### src/rtl/io_port_bridge.sv
// Host-side bridge for the accumulator core's I/O words: a held input word plus a change-detecting output FIFO.
// Optional build macro IO_BRIDGE_OVF_CLR_EN adds an ovf_clr input that clears the sticky overflow flag.
module io_port_bridge #(
    parameter int WIDTH = 16,
    parameter int DEPTH = 4,
    parameter int AW    = 2
) (
    input  logic             CLK,
    input  logic             reset,
    input  logic [WIDTH-1:0] cpu_out,
    output logic [WIDTH-1:0] cpu_in,
    input  logic [WIDTH-1:0] host_in_data,
    input  logic             host_in_valid,
    output logic             host_in_ready,
    output logic [WIDTH-1:0] host_out_data,
    output logic             host_out_valid,
    input  logic             host_out_ready,
    output logic [AW:0]      fifo_count,
    output logic             overflow
`ifdef IO_BRIDGE_OVF_CLR_EN
    ,
    input  logic             ovf_clr
`endif
);

    typedef enum logic {
        PRIME = 1'b0,
        RUN   = 1'b1
    } state_t;

    localparam logic [AW:0] FULL = DEPTH[AW:0];

    state_t             state_q;
    state_t             state_d;
    logic [WIDTH-1:0]   last_out;
    logic [WIDTH-1:0]   last_d;
    logic               push_req;
    logic               pop;
    logic               full;
    logic               wr_en;
    logic               drop;
    logic               clr;
    logic [AW:0]        count_d;
    logic [AW-1:0]      rd_ptr;
    logic [AW-1:0]      wr_ptr;
    logic [WIDTH-1:0]   mem [DEPTH];

    assign host_in_ready = 1'b1;

`ifdef IO_BRIDGE_OVF_CLR_EN
    assign clr = ovf_clr;
`else
    assign clr = 1'b0;
`endif

    always_ff @(posedge CLK or negedge reset) begin
        if (!reset) begin
            cpu_in <= '0;
        end else if (host_in_valid) begin
            cpu_in <= host_in_data;
        end
    end

    // PRIME swallows whatever the core shows right after reset so it is never queued.
    always_comb begin
        state_d  = state_q;
        last_d   = last_out;
        push_req = 1'b0;
        case (state_q)
            PRIME: begin
                last_d  = cpu_out;
                state_d = RUN;
            end
            RUN: begin
                if (cpu_out != last_out) begin
                    push_req = 1'b1;
                    last_d   = cpu_out;
                end
            end
            default: state_d = PRIME;
        endcase
    end

    always_ff @(posedge CLK or negedge reset) begin
        if (!reset) begin
            state_q  <= PRIME;
            last_out <= '0;
        end else begin
            state_q  <= state_d;
            last_out <= last_d;
        end
    end

    // A pop on the same edge frees the slot, so a full FIFO can still accept.
    assign pop   = host_out_valid & host_out_ready;
    assign full  = (fifo_count == FULL);
    assign wr_en = push_req & (~full | pop);
    assign drop  = push_req & full & ~pop;

    always_comb begin
        count_d = fifo_count;
        case ({wr_en, pop})
            2'b10:   count_d = fifo_count + (AW+1)'(1);
            2'b01:   count_d = fifo_count - (AW+1)'(1);
            default: count_d = fifo_count;
        endcase
    end

    always_ff @(posedge CLK or negedge reset) begin
        if (!reset) begin
            rd_ptr         <= '0;
            wr_ptr         <= '0;
            fifo_count     <= '0;
            host_out_valid <= 1'b0;
            overflow       <= 1'b0;
        end else begin
            if (wr_en) begin
                wr_ptr <= wr_ptr + AW'(1);
            end
            if (pop) begin
                rd_ptr <= rd_ptr + AW'(1);
            end
            fifo_count     <= count_d;
            host_out_valid <= (count_d != '0);
            if (drop) begin
                overflow <= 1'b1;
            end else if (clr) begin
                overflow <= 1'b0;
            end
        end
    end

    always_ff @(posedge CLK) begin
        if (wr_en) begin
            mem[wr_ptr] <= cpu_out;
        end
    end

    // Storage is not reset; an empty FIFO presents zero instead.
    assign host_out_data = host_out_valid ? mem[rd_ptr] : '0;

endmodule

### config.mk
export PLATFORM = asap7
export DESIGN_NAME = io_port_bridge
export DESIGN_NICKNAME = d
export VERILOG_FILES = /design/src/rtl/io_port_bridge.sv
export SDC_FILE = /design/constraint.sdc
export NUM_CORES = 1
export LEC_CHECK = 0
export BUFFER_PORTS_ARGS = -buffer_cell BUFx3_ASAP7_75t_R
export CAP_MARGIN = 5
export CORE_MARGIN = 2.5
export CORE_UTILIZATION = 53
export CORNER = TC
export CTS_BUF_LIST = BUFx16f_ASAP7_75t_R
export CTS_CLUSTER_DIAMETER = 30
export CTS_CLUSTER_SIZE = 16
export DETAILED_ROUTE_END_ITERATION = 10
export GPL_ROUTABILITY_DRIVEN = 0
export HOLD_SLACK_MARGIN = 3.0
export PLACE_DENSITY = 0.78
export SLEW_MARGIN = 5
export SYNTH_ARGS = -nofsm -noshare
export SYNTH_HDL_FRONTEND = slang
export SYNTH_SLANG_ARGS = --single-unit
### constraint.sdc
# times in ps, capacitances in fF
create_clock -name CLK -period 427 [get_ports CLK]
set_input_delay 128.1 -clock CLK [delete_from_list [all_inputs] [get_ports CLK]]
set_output_delay 128.1 -clock CLK [all_outputs]
set_load 0.5 [all_outputs]
-- Word level (Yosys, flattened, before mapping)
Memories as Yosys holds them, arrays and structs flattened.
Cells that the tools add are included.
- add/sub/neg operators: 4
- equality and inequality tests: 5
- muxes and demuxes: 9
- bitwise operators: 8
- reduce and logical (&&, ||, !) cells: 1
- operators by type and width (operator ; count):
    16-bit two-way mux ; 2
    16-bit one-hot mux with 2 select lines ; 1
    16-bit != test ; 1
    3-bit one-hot mux with 2 select lines ; 1
    1-bit two-way mux ; 5
    2-bit by 1-bit adder with 2-bit output, second input constant ; 2
    1-bit bitwise AND ; 4
    3-bit by 1-bit adder with 3-bit output, second input constant ; 1
    3-bit equality test, second input constant ; 1
    1-bit NOT ; 3
    3-bit nonzero test ; 1
    3-bit by 1-bit subtractor with 3-bit output, second input constant ; 1
    2-bit by 1-bit equality test with 1-bit output, second input constant ; 1
    2-bit equality test, second input constant ; 1
    2-bit by 1-bit != test with 1-bit output, second input constant ; 1
    1-bit OR ; 1
- register bits: 42
- RAM bits: 64
- output and inout bits: 38
- logic and storage cells: 36
- memories kept: 1
- memory list (memory ; depth ; width ; rd ports ; clocked after Yosys merged registers in ; write ports ; RTL line ; RTL):
    mem ; 4 ; 16 ; 1 ; 0 ; 1 ; 46 ; logic [WIDTH-1:0] mem [DEPTH];

-- Logic depth before layout (Yosys ltp)
Gate-level depths: netlist of run 1.
- depth after elaboration: 7
- gate-level depth with buffers: 11
- depth with buffers taken out: 11

-- Worst setup path after synthesis of run 1
No wires, ideal clock.
- path type: input to register
- start point: in cpu_out[9]
- end point: reg host_out_valid
- library setup time: 21.4 ps
- data arrival time: 450.3 ps
- required time: 405.6 ps
- setup slack: -44.7 ps
- stages on the path: 11
- path buffers: 0
- cell sequence: XNOR2x2 OR4x1 OR5x1 OAI21x1 NAND2x1 FAx1 INVx1 AND3x1 AO21x1 NAND2x1 AO33x2
- cells in the longest elaborated chain, start to end: 7
- elaborated cells on any way between the ends: 8
- classes of those cells: eq/ne (3); mux (3); bitwise (1); reduce/logical (1)
- RTL lines (element ; RTL line ; RTL):
    start: declaration ; 10 ; input logic [WIDTH-1:0] cpu_out,
    16-bit != test * ; 75 ; if (cpu_out != last_out) begin
    1-bit two-way mux * ; 75 ;
    1-bit two-way mux * ; 69 ; case (state_q)
    1-bit bitwise AND * ; 97 ; assign wr_en = push_req & (~full | pop);
    2-bit by 1-bit equality test with 1-bit output or 2-bit equality test (tied branches) ; 102 ; case ({wr_en, pop})
    3-bit one-hot mux with 2 select lines * ; 102 ;
    3-bit nonzero test * ; 124 ; host_out_valid <= (count_d != '0);
    end signal: assignment ; 124 ;
    end: declaration ; 16 ; output logic host_out_valid,
Every way passes the cells marked *; elsewhere a longest branch is shown, timed or not.
A chain may end at the register's enable or synchronous reset.

-- Worst setup path after layout of run 1
- start point: in cpu_out[10]
- end point: reg host_out_valid
The elaborated chain is that of the path after synthesis.

==> impl_results.md, run 1 <==
- Remaining antenna violation count after routing: 0
- Max_cap viols: 0
- Die height: 16.75 um
- Synth Flop Type: DFFHQNx1
- Die Span X: 16.75 um
- Final hold vios: 0
- Cell area after synthesis: 73.16 um^2
- H-tree Lvls: 3
- Full die area: 280.5 um^2
- Max Clock Skew: 4.245 ps
- Peak supply drop: 6.034 mV
- Diode count: 0
- Reg2reg setup slack: 33 ps
- CTS root buf: BUFx16f
- Worst-path clk slew: 13 ps
- DR vias/cell: 6.720
- Final wirelength: 1556 um
- Crit path max fanout: 3
- Hold Crit Endpoint: overflow
- Top Ports: 74
- Via Count: 5000
- Placeable Area: 132.3 um^2
- CTS tree: done
- Post-synthesis sequential area ratio: 47.27%
- CTS Buffer Depth: 2
- Max Fclk: 2350 MHz
- Worst Path Required: 455 ps
- Hold Crit Class: reg -> reg
- Largest net degree at the start of global routing: 43
- #FFs+latches synth: 106
- Synth cell types: 29
- Tmin final: 425.5 ps
- Placed Instances: 726
- Post-route total power: 1.428 mW
- Initial Util: 55.31%
- Hold_sp: overflow
- CP startpoint kind: input pin
- Ys Warns: 1
- Final Max Tran Viols: 0
- Setup repair after global routing missed its margin: true
- Grt ovf: 0
- Fraction of registers with async set/reset: 39.62%
- Cts bufs inserted: 9
- Final worst path period share: 99.66%
- Crit path kind: in -> reg
- Status: complete, no violations
- GRT Util Overall: 6.671%
- P&R area growth vs syn: 18.10%
- Least-Margin Pin Slew: 152.4 ps
- # clock sinks: 106
- Hold buffers post-CTS: 0
- Final-report setup violation count: 0
- Worst r2r src: last_out[12]
- Detail Placement HPWL: 1090 um
- Pre-antenna DRT Iters: 4
- Global-route wire length before repair: 2403 um
- Port bufs: 72
- Synth Area per Inst: 0.1335 um^2
- Reg-to-reg endpoint: host_out_valid
- Pleak: 67.48 nW
- Critical path data arrival time: 453 ps
- Finished Layout Cells: 744
- Nets@finish: 692
- Cells after Synth: 548
- Vias in the first global route: 4684
- Path depth of the worst reg2reg path: 10
- Power per standard cell area: 16520 mW/mm^2
- Setup crit end kind: flip-flop
- DR WL/cell: 2.091 um
- Layout cell share with drive strength beyond 1: 30.45%
- Relative slew slack: 52.39%
- Initial drt markers: 174
- DR DRC count: 0
- Worst-Skew Late Latency: 49 ps
- Core Rows: 42
- Hold Crit Depth: 1
-- sequential cells by signal, indices dropped and copies added, names as in the netlist --
signal,count
overflow,1
state_q,1
wr_ptr,2
cpu_in,16
last_out,16
rd_ptr,2
mem,64
host_out_valid,1
fifo_count,3
-- worst max-delay path, stage by stage --
cell and delay [ps]:
BUFx12f 12, XNOR2x2 33, OR4x1 42, OR5x1 49
OAI21x1 21, NAND2x1 16, FAx1 36, BUFx3 30
XNOR2x2 36, NAND2x1 14, AO33x2 33
-- cells in the mapped netlist, types with 2 or more instances --
master       count  area share [%]
INVx1           91             5.4
AO21x1          82             9.8
AND3x1          66             7.9
DFFHQNx1        64              26
DFFASRHQNx1     42              22
BUFx2           38             3.8
NAND2x1         38             4.5
OA211x2         33             5.3
XNOR2x2         21             4.6
OA21x2          19             2.7
NOR2x1          17             2.0
AND2x2           5            0.60
BUFx12f          4             1.4
BUFx3            4            0.48
NAND2x2          4            0.80
OAI21x1          3            0.48
NAND3x1          2            0.44
OR2x2            2            0.24
OR4x1            2            0.28
OR5x1            2            0.32
-- cells by family (layout without fill, tap and decap cells) --
| family | count (synthesis) | in the layout | share of synthesized area, % |
|---|---|---|---|
| adder cells (fa/ha/maj) | 1 | 1 | 0.2790 |
| XOR/XNOR | 21 | 21 | 4.603 |
| other | 1 | 44 | 0.05978 |
| buffers and inverters | 138 | 207 | 11.34 |
| AND/OR/NAND/NOR | 140 | 140 | 17.42 |
| AO/OA/AOI/OAI | 141 | 141 | 19.03 |
| flip-flops | 106 | 106 | 47.27 |
-- repair_timing --
item / 4_1_cts / 5_1_grt
setup buffers: 1 / 1
hold endpoints to repair: 0 / 0
pin swaps: 10 / 9
gates resized for setup: 7 / 4
setup endpoints to repair: 1 / 2
-- area by class of cell --
cell class | instances | area (um^2)
clock buffers | 11 | 3.528
tie cells | 44 | 1.925
well taps | 84 | 2.449
fillers | 647 | 45.87
flip-flops and latches | 106 | 34.58
repair buffers | 100 | 9.331
clock inverters | 5 | 0.3645
inverters | 91 | 3.980
multi-input cells | 303 | 30.24
-- metrics by stage --
step	setup TNS [ps]	hold slack [ps]	instance area, um^2	utilization, %	setup slack, ps
after CTS	-0.4150	56.07	86.02	65.04	-0.4150
after global routing	-8.118	57.94	86.40	65.32	-7.352
final	0	55.37	86.40	65.32	1.471
after global placement	-1166	55.62	81.75	61.81	-43.99
after floorplan	-69.10	53.82	75.04	-	-37.82
after detailed placement	-1295	56.28	81.75	61.81	-52.04
-- routing by layer --
layer / up-vias / wire length [um] / part of all wire, % / track usage, %
M1: 1941 / - / - / -
M2: 2679 / 531 / 34 / 13.54
M3: 332 / 738 / 47 / 12.95
M4: 48 / 222 / 14 / 3.555
M5: 0 / 63 / 4.0 / 2.686
M6: 0 / 0 / 0 / 0
M7: - / 0 / 0 / 0
-- power by group --
| part | internal (mW) | switching, mW | leakage [nW] | total (mW) |
|---|---|---|---|---|
| clock network | 0.181 | 0.116 | 6.01 | 0.297 |
| logic | 0.328 | 0.285 | 39.3 | 0.613 |
| registers | 0.458 | 0.0597 | 22.2 | 0.518 |
| total | 0.967 | 0.461 | 67.5 | 1.43 |
-- cells in the final DEF (no fill, tap or decap), types with 2 or more instances in the layout --
cell type    netlist  layout
BUFx3              4      96
INVx1             91      91
AO21x1            82      82
AND3x1            66      66
DFFHQNx1          64      64
TIEHIx1            1      44
DFFASRHQNx1       42      42
NAND2x1           38      38
OA211x2           33      33
XNOR2x2           21      21
OA21x2            19      19
NOR2x1            17      17
BUFx16f            0      11
AND2x2             5       5
NAND2x2            4       4
OAI21x1            3       3
BUFx12f            4       3
OR4x1              2       2
OR5x1              2       2
OR2x2              2       2
NAND3x1            2       2
INVx3              0       2
INVx2              0       2
-- worst max-delay path by stage --
stage | start | to | slack (ps) | cells after the start
final | cpu_out[10] | host_out_valid | 1 | 11
after global routing | cpu_out[10] | host_out_valid | -7 | 12
after CTS | cpu_out[1] | host_out_valid | -0.4 | 11
after detailed placement | cpu_out[12] | host_out_valid | -52 | 12
after global placement | cpu_out[10] | host_out_valid | -44 | 12
after floorplan | cpu_out[0] | host_out_valid | -38 | 11
No activity file was read; power rests on OpenSTA's default activity.
==> run 2, diff against run 1 <==
Settings changed: CORE_MARGIN 2.5 to unset, CORE_UTILIZATION 53 to 45, PLACE_DENSITY 0.78 to 0.69.
==> run 2 against run 1 <==
Against the previous run: the run now ends with setup timing unresolved; global-route usage up 2.0 points; sequential power about the same; fmax down 1.7%; clock-buffer cell count down 1; setup slack worse by 7.2 ps; combinational power up 3%.
==> impl_results.md, run 2 (synthesis gave the netlist of run 1 again) <==
- Status: finished, violations left
- Top reg by flops: mem
- Via Count: 5060 (+1.2%)
- Crit path max fanout: 3 (unchanged)
- DRT M2 WL: 556 um (+4.7%)
- Worst Slack Setup Final: -5.681 ps (-7.152 ps)
- GRT Util Overall: 8.673% (+2.0 points)
- Final-report setup violation count: 1 (+1)
- Max FFs per register: 64 (unchanged)
- Top Ports: 74 (unchanged)
- Largest net degree at the start of global routing: 67 (+56%)
- Remaining antenna violation count after routing: 0 (unchanged)
- Hold buffers post-CTS: 0 (unchanged)
- Critical path data arrival time: 472 ps (+18 ps)
- Hold Crit Class: reg -> reg
- Relative slew slack: 52.57% (+0.19 points)
- Reg2reg setup slack: 28 ps (-5 ps)
- CP startpoint kind: input pin
- Worst-Skew Late Latency: 49 ps (about the same)
- Pleak: 69.21 nW (+2.6%)
- Grt ovf: 0 (unchanged)
- Initial Util: 46.42% (-8.9 points)
- Detail Placement HPWL: 1008 um (-7.5%)
- Failing checks: setup timing
- # clock sinks: 106 (unchanged)
- DR DRC count: 0 (unchanged)
- Final worst path period share: 101.3% (+1.7 points)
- Peak supply drop: 3.893 mV (-35%)
- Final Max Tran Viols: 0 (unchanged)
- Max Fclk: 2311 MHz (-1.7%)
- GR peak layer: M2
- Global-route wire length before repair: 2346 um (-2.4%)
- Final instance area: 87.36 um^2 (+1.1%)
- Least-Margin Pin Slew: 151.8 ps (-0.5975 ps)
- CTS tree: done
- Max Clock Skew: 4.560 ps (+0.3156 ps)
- Final hold vios: 0 (unchanged)
- Worst Path Required: 466 ps (+11 ps)
- Port bufs: 72 (unchanged)
- Worst hold slack: 55.79 ps (+0.4193 ps)
- Tmin final: 432.7 ps (+7.152 ps)
- CTS root buf: BUFx16f
- Die height: 14.75 um (-12%)
- M4 Wirelength: 160 um (-28%)
- H-tree Lvls: 3 (unchanged)
- DR vias/cell: 6.658 (-0.93%)
- Final wirelength: 1478 um (-5.0%)
- Worst-path clk slew: 12 ps (about the same)
- Setup crit end kind: flip-flop
- DR WL/cell: 1.945 um (-7.0%)
- Layout cell share with drive strength beyond 1: 30.99% (+0.53 points)
- Die Span X: 14.75 um (-12%)
- GRT M2 Usage: 20.09% (+6.6 points)
- Cts bufs inserted: 9 (unchanged)
- Core Rows: 46 (+9.5%)
- Full die area: 217.6 um^2 (-22%)
- M3 GRT Util: 16.85% (+3.9 points)
- P&R area growth vs syn: 19.41%
- Power per standard cell area: 16350 mW/mm^2 (-1.0%)
- Biggest regs: mem x64, cpu_in x16, last_out x16
- Diode count: 0 (unchanged)
- Placeable Area: 157.6 um^2 (+19%)
- Commonest non-fill, non-tap cell in the layout: BUFx3
- M4 Use GR: 2.668% (-0.89 points)
- Setup repair after global routing missed its margin: true
- CTS Buffer Depth: 2 (unchanged)
- Initial drt markers: 191 (+9.8%)
- Post-route total power: 1.429 mW (about the same)
- Commonest non-fill, non-tap cells in the layout: BUFx3, INVx1, AO21x1
- M3 WL: 712 um (-3.5%)
- Vias in the first global route: 4743 (+1.3%)
- Crit path kind: in -> reg
- Pre-antenna DRT Iters: 4 (unchanged)
- Area after DPL: 83.15 um^2 (+1.7%)
- Max_cap viols: 0 (unchanged)
- Nets@finish: 700 (+1.2%)
## run 2: cell count changes in the layout (fill, tap and decap cells not counted), sizes merged
cell / previous run / this run
INV: 96 / 97
BUF: 111 / 118
## run 2: cell type report
cell class                 instances  area, um^2
sequential                       106       34.58
timing repair buffer             108       10.35
clock inverter                     6      0.3937
clock buffer                      10       3.208
fill                             823       70.25
tap                               92       2.683
inverter                          91       3.980
tie                               44       1.925
multi-input combinational        303       30.24
## run 2: worst paths after layout
path | from | end | depth (start not counted)
hold reg to reg | overflow | overflow | 1
max in group asynchronous | reset | last_out[12] | 1
hold / removal | overflow | overflow | 1
min in group asynchronous | reset | cpu_in[11] | 1
setup reg to reg | last_out[1] | host_out_valid | 10
setup / recovery | cpu_out[12] | host_out_valid | 11
## run 2: critical path, cell delays in order
cell	delay, ps
BUFx12f	12
XNOR2x2	32
OR4x1	39
OR5x1	59
OAI21x1	26
NAND2x1	17
FAx1	31
BUFx3	30
AND5x1	41
OAI21x1	12
AO33x2	41
## run 2: routing by layer
metal  part of all wire [%]  vias to the layer above
M7                        0                        -
M6                        0                        0
M5                      3.2                        0
M4                       11                       42
M3                       48                      309
M2                       38                     2752
M1                        -                     1957
## run 2: where the power goes
| group | total (mW) | internal [mW] | leakage (nW) | switching (mW) |
|---|---|---|---|---|
| Clock | 0.279 | 0.165 | 5.50 | 0.114 |
| Sequential | 0.517 | 0.458 | 22.2 | 0.0585 |
| Combinational | 0.633 | 0.345 | 41.5 | 0.288 |
## run 2: repair_timing
item / CTS / global route
gates resized for setup: 0 / 9
endpoints found under the setup margin: 1 / 2
pin swaps: 0 / 11
hold endpoints to repair: 0 / 0
setup buffers: 1 / 1
## run 2: per-stage QoR
stage / worst slack (ps) / setup TNS (ps) / utilization, % / std cells
CTS: 1.300 / 0 / 55.10 / 759
global route: -10.29 / -13.79 / 55.43 / 760
global placement: -44.09 / -920.5 / 52.76 / 742
floorplan: -37.82 / -69.10 / - / 591
finish: -5.681 / -5.681 / 55.43 / 760
detailed placement: -53.43 / -975.2 / 52.76 / 742
